File: src/rtl/dmem_arbiter.sv
// dmem_arbiter
// Shares one single-port data memory between the processor and an I/O
// requester (game/peripheral logic). The processor normally wins, but an I/O
// request that has lost STARVE_LIMIT consecutive cycles is forced in for one
// cycle while the processor is stalled.
//
// Parameters:
//   ADDR_W       - dmem word-address width
//   DATA_W       - dmem data width
//   STARVE_LIMIT - consecutive lost cycles before the I/O port is forced in (1..255)
//
// Ports:
//   clock, reset                 - single clock, synchronous active-low reset
//   proc_access/addr/wdata/wren  - processor load/store request
//   proc_rdata, proc_stall       - processor load data and stall
//   io_req/addr/wdata/we         - I/O request (held until io_gnt)
//   io_gnt, io_rvalid, io_rdata  - I/O grant, read-data valid and read data
//   mem_addr/wdata/wren, mem_q   - dmem port
module dmem_arbiter #(
   parameter int ADDR_W       = 12,
   parameter int DATA_W       = 32,
   parameter int STARVE_LIMIT = 8
) (
   input  logic              clock,
   input  logic              reset,
   input  logic              proc_access,
   input  logic [ADDR_W-1:0] proc_addr,
   input  logic [DATA_W-1:0] proc_wdata,
   input  logic              proc_wren,
   output logic [DATA_W-1:0] proc_rdata,
   output logic              proc_stall,
   input  logic              io_req,
   input  logic [ADDR_W-1:0] io_addr,
   input  logic [DATA_W-1:0] io_wdata,
   input  logic              io_we,
   output logic              io_gnt,
   output logic              io_rvalid,
   output logic [DATA_W-1:0] io_rdata,
   output logic [ADDR_W-1:0] mem_addr,
   output logic [DATA_W-1:0] mem_wdata,
   output logic              mem_wren,
   input  logic [DATA_W-1:0] mem_q
);

   typedef enum logic {
      IDLE  = 1'b0,
      FORCE = 1'b1
   } state_t;

   localparam logic [8:0] LIMIT = 9'(STARVE_LIMIT);

   state_t     state;
   state_t     state_next;
   logic [7:0] wait_cnt;
   logic [7:0] wait_cnt_next;
   logic [8:0] wait_inc;
   logic       owner_io;

   // The memory returns data one cycle after the address, so both readers
   // simply see mem_q; validity is signalled separately.
   assign proc_rdata = mem_q;
   assign io_rdata   = mem_q;

   // Ownership, memory mux, grant/stall and next-state logic.
   // While reset is low everything falls back to the processor path with
   // writes suppressed. In FORCE the I/O side owns the memory even if the
   // requester withdrew, so the write enable is also qualified by io_req
   // to keep a dropped request from writing anything.
   always_comb begin
      owner_io      = 1'b0;
      io_gnt        = 1'b0;
      proc_stall    = 1'b0;
      mem_addr      = proc_addr;
      mem_wdata     = proc_wdata;
      mem_wren      = proc_wren & proc_access;
      state_next    = state;
      wait_cnt_next = wait_cnt;
      wait_inc      = {1'b0, wait_cnt} + 9'd1;

      if (!reset) begin
         mem_wren      = 1'b0;
         state_next    = IDLE;
         wait_cnt_next = 8'd0;
      end else begin
         owner_io   = (state == FORCE) || ((state == IDLE) && io_req && !proc_access);
         proc_stall = (state == FORCE);
         io_gnt     = owner_io & io_req;

         if (owner_io) begin
            mem_addr  = io_addr;
            mem_wdata = io_wdata;
            mem_wren  = io_we & io_req;
         end

         // Counts consecutive cycles the pending request has lost.
         if (io_req && !io_gnt) begin
            wait_cnt_next = (wait_cnt == 8'hFF) ? 8'hFF : wait_cnt + 8'd1;
         end else begin
            wait_cnt_next = 8'd0;
         end

         case (state)
            IDLE: begin
               if (io_req && !io_gnt && (wait_inc >= LIMIT)) begin
                  state_next = FORCE;
               end
            end
            FORCE: begin
               state_next = IDLE;
            end
            default: begin
               state_next = IDLE;
            end
         endcase
      end
   end

   // State register, starvation counter and the one-cycle read-valid pulse
   // that follows every I/O read grant.
   always_ff @(posedge clock) begin
      if (!reset) begin
         state     <= IDLE;
         wait_cnt  <= 8'd0;
         io_rvalid <= 1'b0;
      end else begin
         state     <= state_next;
         wait_cnt  <= wait_cnt_next;
         io_rvalid <= io_gnt & ~io_we;
      end
   end

endmodule

File: config.mk
export PLATFORM = asap7
export DESIGN_NAME = dmem_arbiter
export DESIGN_NICKNAME = d
export VERILOG_FILES = /design/src/rtl/dmem_arbiter.sv
export SDC_FILE = /design/constraint.sdc
export NUM_CORES = 1
export LEC_CHECK = 0
export BUFFER_PORTS_ARGS = -buffer_cell BUFx2_ASAP7_75t_R
export CORE_ASPECT_RATIO = 1.1
export CORE_MARGIN = 1.5
export CORE_UTILIZATION = 35
export CORNER = BC
export DETAILED_ROUTE_END_ITERATION = 7
export GPL_ROUTABILITY_DRIVEN = 0
export PLACE_DENSITY_LB_ADDON = 0.08
export SLEW_MARGIN = 25
export SYNTH_ARGS = -nofsm -noshare
export SYNTH_HDL_FRONTEND = slang
export SYNTH_SLANG_ARGS = --single-unit
File: constraint.sdc
# times in ps, capacitances in fF
create_clock -name clock -period 295 [get_ports clock]
set_clock_uncertainty 10 [all_clocks]
set_input_delay 29.5 -clock clock [delete_from_list [all_inputs] [get_ports clock]]
set_output_delay 29.5 -clock clock [all_outputs]
set_load 10 [all_outputs]
==> flow_summary.yaml, run 1 <==
power:
  power_switching_mw: 0.111
  swShare_pct: 47.9
  leakage_nw: 15.9
  internal-power_mw: 0.120
  p_clk_share_pct: 13.0
  p_seq_share_pct: 22.5
  ir_drop_uv: 1550
  pwr-share-comb_pct: 64.4
  power_density_mw_per_mm2: 8520
setup_path:
  timing.reg2reg.setup_slack_ps: 113
  r2r-end: "wait_cnt[3]$_SDFF_PN0_"
  cp-end-kind: "primary output"
  cp.buffers_inverters: 3
  cp_slowest_cell: "DFFHQNx1"
  path_common_cell: "AO21x1"
  crit_path_max_fanout: 44
  arrival_ps: 225
  r2r_start: "wait_cnt[0]$_SDFF_PN0_"
  slowest_delay_ps: 46
  cp_cell_sequence: "INVx1 -> AO21x1 -> BUFx3 -> AND3x1 -> AO21x1 -> BUFx2"
  path_delay_family: "buffers and inverters"
  required_ps: 256
  cp-start-kind: "register"
  crit_type: "register to primary output"
  reg2regPathDepth: 4
routing:
  route.final.wire_length_um: 730
  firstDrtPassIters: 2
  via_count: 2173
  ant_nets: 0
  wl_per_cell_um: 2.12
  drt_iter0_drc: 65
  drc_errors: 0
  viasPerCell: 6.32
worst_hold_path:
  whs_path_depth: 3
  worstHoldStart: "io_we"
  holdPathEnd: "io_rvalid$_SDFF_PN0_"
  hold_class: "input port to register"
global_route:
  grt_pass1_vias: 1999
  grt_start_max_net_pins: 45
  grt_pass1_wl_mm: 1.07
  grt-ovfl-total: 0
  track_usage_pct: 7.39
finish:
  drive_above_1_share_pct: 57.3
  nNetsFinal: 414
  final_common_cell: "BUFx2"
  syn_to_final_growth_pct: 33.6
  layout_common_cells: "144 x BUFx2, 48 x AND3x1, 45 x AO21x1"
  diodes: 0
  stdcell_count: 344
cts:
  clockBufferDepth: 2
  cts_setup_buffers: 0
  cts.sinks: 10
  htree_num_levels: 1
  cts_tree: "built"
  path_clk_slew_ps: 13
  cts_hold_buf: 0
  clock-root-buffer: "BUFx2"
  cts_resized: 0
  cts_buffers: 3
  clock_latency_ps: 29
timing:
  post-route-min-period_ps: 264
  setup_violations: 0
  tns_ps: 0
  rsz0062_at_grt: "no"
  slew_violations: 0
  hold_viol_final: 0
  tightest_slew_ps: 86.4
  maxSlewHeadroom_pct: 73.0
  min_period_over_period_pct: 89.6
  max_freq_ghz: 3.78
synthesis:
  synth_xor_area_share_pct: 2.37
  ys_ff_latch: 10
  netlist.area_leader.share_pct: 27.7
  ys.flop_type: "DFFHQNx1"
  synth.area.top_cells: "BUFx2 28%, AND3x1 21%, AO21x1 19%"
  yosys_warnings: 1
  synth_seq_area_share_pct: 14.4
  synth_compound_area_share_pct: 24.7
  synth-simple-area-share_pct: 29.2
  syn_avg_cell_area_um2: 0.0935
  netlist_instances: 217
  synth_comb_area_leader: "buffers and inverters"
  ys_async_sr_fraction_pct: 0
  synth-adder-area-share_pct: 0
  synth_nets: 343
  synth_area_um2: 20.3
  yosysTopAreaCell: "BUFx2"
  ys_types: 23
die:
  dieArea_um2: 113
  start_util_pct: 35.8
  row_count: 29
  die_w_um: 10.3
  core_area_um2: 56.7
  io_pins: 238
  die_height_um: 11.0
placed_design:
  post-dp-hpwl_um: 607
  port_buffers: 141
  dpl.cell_count: 341
status:
  outcome: "completed"
run:
  cap_violations: 0
stage by stage:
stage	total power, mW	utilization, %	area (µm²)	hold slack, ps	setup slack (ps)
after floorplan	0.233	-	20.3	26.3	89.3
after global routing	0.238	47.8	27.1	7.09	20.0
after CTS	0.232	47.8	27.1	7.72	35.4
final	0.231	47.8	27.1	8.50	30.6
after global placement	0.204	47.5	26.9	35.4	69.7
after detailed placement	0.203	47.5	26.9	35.3	67.7
cells by family after synthesis:
family	Yosys count
AO/OA/AOI/OAI	55
XOR/XNOR	3
buffers and inverters	84
flip-flops	10
AND/OR/NAND/NOR	65
sequential cells by signal, indices dropped and copies added, names as in the netlist:
signal	flops
io_rvalid	1
state	1
wait_cnt	8
synthesized netlist by cell type (2+ instances only):
master,instances
OR4x1,2
NAND2x1,3
BUFx2,77
DFFHQNx1,10
AND2x2,3
AO21x1,45
OA21x2,6
AND3x1,48
XOR2x2,3
AOI21x1,2
INVx1,6
routing by layer:
layer  part of all wire [%]  routed length [µm]  vias to the layer above  GRT usage (%)
M5                       13                  93                       64           5.20
M1                        -                   -                      823              -
M3                       34                 249                      188           10.9
M7                        0                   0                        -              0
M6                      2.6                  19                        0           2.26
M4                       15                 113                      107           4.77
M2                       35                 255                      991           14.9
tightest hold or removal path, stage by stage:
cell and delay [ps]:
BUFx2 11, INVx1 5, AND2x2 13
worst max path at each step:
stage / from / slack [ps] / endpoint / depth (start not counted)
2_1_floorplan: state$_SDFF_PP0_ / 89 / mem_addr[0] / 6
3_3_place_gp: state$_SDFF_PP0_ / 70 / mem_wdata[16] / 6
3_5_place_dp: state$_SDFF_PP0_ / 68 / mem_wdata[26] / 6
4_1_cts: state$_SDFF_PP0_ / 35 / mem_wdata[22] / 6
5_1_grt: state$_SDFF_PP0_ / 20 / mem_wdata[14] / 6
6_report: state$_SDFF_PP0_ / 31 / mem_wdata[11] / 6
power groups by stage:
| stage | combinational (mW) | clock [mW] | sequential [mW] |
|---|---|---|---|
| 6_report | 0.149 | 0.0301 | 0.0521 |
| 5_1_grt | 0.153 | 0.0327 | 0.0520 |
| 4_1_cts | 0.150 | 0.0306 | 0.0520 |
| 3_5_place_dp | 0.150 | 0 | 0.0537 |
| 3_3_place_gp | 0.150 | 0 | 0.0537 |
| 2_1_floorplan | 0.179 | 0 | 0.0537 |
final cells by class:
class	instances	area [µm²]
Fill cell	349	29.6
Multi-Input combinational cell	123	11.4
Timing Repair Buffer	144	10.6
Sequential cell	10	2.92
Tap cell	58	1.69
Inverter	6	0.262
Clock buffer	3	0.219
(Power assumes the default switching activity.)
==> run 2: changes to the inputs <==
- ABC_AREA: unset -> 1
- CORE_UTILIZATION: 35 -> 36
==> flow_summary.yaml, run 2 <==
global_route:
  grt_pass1_vias: 1954
  grt_start_max_net_pins: 35
  track_usage_pct: 6.88
  grt-ovfl-total: 0
  grt_pass1_wl_mm: 1.03
setup_path:
  crit_type: "register to primary output"
  cp_slowest_cell: "DFFHQNx1"
  path_delay_family: "compound AO/OA/AOI/OAI gates"
  arrival_ps: 227
  crit_path_max_fanout: 28
  required_ps: 256
  cp.buffers_inverters: 2
  slowest_delay_ps: 46
  cp-start-kind: "register"
  cp-end-kind: "primary output"
  cp_cell_sequence: "OAI21x1 -> NAND2x2 -> BUFx3 -> AO21x1 -> BUFx2"
finish:
  layout_common_cells: "144 x BUFx2, 46 x AND3x1, 27 x AO21x1"
  drive_above_1_share_pct: 61.1
  reg_top3: "wait_cnt (8), io_rvalid (1), state (1)"
  syn_to_final_growth_pct: 29.7
  nNetsFinal: 421
  nFillCells: 332
  design_area_um2: 28.2
  final_common_cell: "BUFx2"
  largest_reg_flops: 8
  utilization_pct: 49.0
  top_register: "wait_cnt"
  stdcell_count: 351
  diodes: 0
power:
  ir_drop_uv: 1320
  power_density_mw_per_mm2: 8310
  leakage_nw: 16.5
timing:
  post-route-min-period_ps: 266
  hold_viol_final: 0
  maxSlewHeadroom_pct: 68.0
  slew_violations: 0
  rsz0062_at_grt: "no"
  max_freq_ghz: 3.76
  tns_ps: 0
  setup_violations: 0
  min_period_over_period_pct: 90.2
  tightest_slew_ps: 102
die:
  core_area_um2: 57.5
  start_util_pct: 37.8
  dieArea_um2: 116
  die_w_um: 10.4
  row_count: 29
  die_height_um: 11.1
  io_pins: 238
synthesis:
  yosysMostFrequentCell: "BUFx2"
  netlist.area_leader.share_pct: 25.2
  synth.area.top_cells: "BUFx2 25%, AND3x1 19%, DFFHQNx1 13%"
  ys_types: 23
  ys_async_sr_fraction_pct: 0
  synth_area_um2: 21.7
  yosysTopAreaCell: "BUFx2"
  netlist_instances: 223
  ys.flop_type: "DFFHQNx1"
  ys_top_cells_by_count: "75 x BUFx2, 46 x AND3x1, 27 x AO21x1"
  yosys_warnings: 1
  synth_nets: 349
  synth_seq_area_share_pct: 13.4
  syn_avg_cell_area_um2: 0.0974
  ys_ff_latch: 10
cts:
  path_clk_slew_ps: 13
  cts_setup_buffers: 0
  cts_buffers: 3
  clockBufferDepth: 2
  cts.sinks: 10
  clock-root-buffer: "BUFx2"
  cts_tree: "built"
  cts_hold_buf: 0
  htree_num_levels: 1
  clock_latency_ps: 28
  cts_resized: 0
placed_design:
  placed_area_um2: 27.9
  post-dp-hpwl_um: 607
  dpl.cell_count: 348
  port_buffers: 141
routing:
  viasPerCell: 6.12
  ant_nets: 0
  wl_per_cell_um: 2.01
  wl_m4_um: 118
  drt_iter0_drc: 90
  route.final.wire_length_um: 705
  via_count: 2148
  firstDrtPassIters: 3
  drc_errors: 0
  drt-m2-wl_um: 230
  m3_length_um: 246
status:
  outcome: "completed"
worst_hold_path:
  hold_class: "input port to register"
run:
  cap_violations: 0
run 2: cell types whose count changed in the layout (fill, tap and decap cells not counted), moves of 2 or more:
cell | previous run | this run
AO21x2 | 0 | 17
AO21x1 | 45 | 27
BUFx3 | 2 | 4
XNOR2x2 | 0 | 2
NOR2x1 | 1 | 4
INVx1 | 6 | 10
OA21x2 | 6 | 0
AOI21x1 | 2 | 9
AND3x1 | 48 | 46
run 2: report_power, final:
group          internal (mW)  switching (mW)  leakage [nW]
clock                 0.0137          0.0158         0.130
combinational         0.0577          0.0946          14.7
sequential            0.0518        0.000608          1.65
run 2: metrics by stage:
stage / hold WS [ps] / total power, mW / setup slack [ps]
3_3_place_gp: 28.9 / 0.207 / 62.2
6_report: 6.57 / 0.234 / 28.9
4_1_cts: 5.90 / 0.235 / 31.5
2_1_floorplan: 23.5 / 0.239 / 109
3_5_place_dp: 29.0 / 0.207 / 60.9
5_1_grt: 5.57 / 0.241 / 19.7
run 2: final timing paths:
kind | from | endpoint | slack, ps | depth (start not counted)
hold reg to reg | wait_cnt[7]$_SDFF_PN0_ | wait_cnt[7]$_SDFF_PN0_ | 30 | 1
hold / removal | io_we | io_rvalid$_SDFF_PN0_ | 7 | 3
setup reg to reg | state$_SDFF_PP0_ | wait_cnt[0]$_SDFF_PN0_ | 132 | 4
setup / recovery | state$_SDFF_PP0_ | mem_wdata[8] | 29 | 5
run 2: cell type report:
class,count,area [µm²],area share (%)
inverter,11,0.510,1.81
multi-input combinational,123,12.1,42.8
timing repair buffer,146,10.8,38.3
sequential,10,2.92,10.4
clock buffer,3,0.219,0.776
tap,58,1.69,6.00
run 2: per-layer routing:
| metal | up-vias | share of wire (%) | track usage [%] |
|---|---|---|---|
| M7 | - | 0 | 0 |
| M6 | 0 | 0.99 | 0.818 |
| M5 | 27 | 15 | 5.35 |
| M4 | 139 | 17 | 4.23 |
| M3 | 195 | 35 | 10.7 |
| M2 | 958 | 33 | 13.6 |
| M1 | 829 | - | - |
run 2: logic make-up after synthesis:
group / count (synthesis) / synth area share (%)
AOI/OAI and AO/OA: 55 / 24.8
buffers and inverters: 90 / 31.0
and+or+nand+nor: 62 / 26.3
DFF: 10 / 13.4
xor gates and xnor gates: 6 / 4.43
run 2: worst register-to-register path, stage delays in order (launching register included):
cell and delay (ps):
DFFHQNx1 46, OAI21x1 44, INVx3 18, NAND2x2 20, AOI21x1 15
==> run 3: changes to the inputs <==
- CORE_MARGIN: 1.5 -> 1
==> flow_summary.yaml, run 3 (same netlist as run 2, synthesis figures left out) <==
timing:
  rsz0062_at_grt: "no"
  setup_violations: 0
  max_freq_ghz: 3.89
  hold_viol_final: 0
  post-route-min-period_ps: 257
  tns_ps: 0
  slew_violations: 0
  min_period_over_period_pct: 87.1
  tightest_slew_ps: 102
  maxSlewHeadroom_pct: 68.2
die:
  die_height_um: 10.1
  die_w_um: 9.40
  row_count: 29
  dieArea_um2: 95.4
  io_pins: 238
  start_util_pct: 37.8
  core_area_um2: 57.5
global_route:
  track_usage_pct: 7.55
  grt-ovfl-total: 0
  grt_pass1_vias: 1972
  grt_pass1_wl_um: 937
  grt_start_max_net_pins: 49
cts:
  cts_buffers: 3
  clock-root-buffer: "BUFx2"
  cts_setup_buffers: 0
  clockBufferDepth: 2
  htree_num_levels: 1
  clock_latency_ps: 28
  cts.sinks: 10
  cts_tree: "built"
  cts_hold_buf: 0
  path_clk_slew_ps: 13
  cts_resized: 0
setup_path:
  crit_type: "register to primary output"
  required_ps: 256
  cp_cell_sequence: "OAI21x1 -> BUFx3 -> AND3x1 -> AO21x1 -> BUFx2"
  path_delay_family: "buffers and inverters"
  timing.reg2reg.setup_slack_ps: 119
  cp-start-kind: "register"
  cp-end-kind: "primary output"
  slowest_delay_ps: 45
  cp.buffers_inverters: 2
  cp_slowest_cell: "DFFHQNx1"
  arrival_ps: 217
  crit_path_max_fanout: 48
routing:
  wl_per_cell_um: 1.85
  via_count: 2127
  wl_m4_um: 99
  ant_nets: 0
  route.final.wire_length_um: 647
  viasPerCell: 6.09
  drt-m2-wl_um: 205
  firstDrtPassIters: 3
  drt_iter0_drc: 36
  drc_errors: 0
  m3_length_um: 240
finish:
  nFillCells: 358
  final_common_cell: "BUFx2"
  drive_above_1_share_pct: 60.8
  nNetsFinal: 419
  regArea_um2: 2.92
  syn_to_final_growth_pct: 28.9
  top_register: "wait_cnt"
  utilization_pct: 48.7
  reg_top3: "wait_cnt (8), io_rvalid (1), state (1)"
  multiInputGateArea_um2: 12.1
  layout_common_cells: "144 x BUFx2, 46 x AND3x1, 27 x AO21x1"
  diodes: 0
  largest_reg_flops: 8
  stdcell_count: 349
placed_design:
  dpl.cell_count: 346
  post-dp-hpwl_um: 533
  port_buffers: 141
power:
  power_density_mw_per_mm2: 8350
  power.total_mw: 0.234
  ir_drop_uv: 963
  leakage_nw: 16.4
status:
  outcome: "completed"
run:
  cap_violations: 0
worst_hold_path:
  hold_class: "input port to register"
run 3: cell count changes in the layout (fill, tap and decap cells not counted):
cell	before	now
BUFx3	4	2
run 3: path summary, 6_finish.rpt:
path,end,cells after the start,from
worst max register to register,wait_cnt[3]$_SDFF_PN0_,5,state$_SDFF_PP0_
worst min-delay path,io_rvalid$_SDFF_PN0_,3,io_we
worst max-delay path,mem_wdata[31],5,state$_SDFF_PP0_
worst min register to register,wait_cnt[7]$_SDFF_PN0_,1,wait_cnt[7]$_SDFF_PN0_
run 3: tightest hold or removal path: stages:
cell and delay, ps:
BUFx2 11, INVx1 5, AND3x1 11
run 3: final cells by class:
| class | count | share of cell area [%] |
|---|---|---|
| Clock buffer | 3 | 0.781 |
| Timing Repair Buffer | 144 | 37.9 |
| Multi-Input combinational cell | 123 | 43.1 |
| Sequential cell | 10 | 10.4 |
| Tap cell | 58 | 6.04 |
| Inverter | 11 | 1.82 |
run 3: metrics by stage:
step | worst slack, ps | hold slack [ps] | cell area [µm²]
after floorplan | 109 | 23.5 | 21.7
final | 38.1 | 5.64 | 28.0
after global placement | 71.6 | 29.0 | 27.8
after CTS | 45.2 | 5.08 | 28.0
after detailed placement | 71.7 | 29.1 | 27.8
after global routing | 34.1 | 6.64 | 28.0
run 3: where the power goes:
| group | switching, mW | internal [mW] |
|---|---|---|
| Sequential | 0.000611 | 0.0517 |
| Clock | 0.0164 | 0.0137 |
| Combinational | 0.0942 | 0.0571 |
run 3: per-layer routing:
layer | part of all wire (%) | global-route usage, %
M2 | 32 | 15.7
M3 | 37 | 12.4
M4 | 15 | 3.03
M5 | 14 | 5.34
M6 | 1.5 | 1.71
M7 | 0 | 0
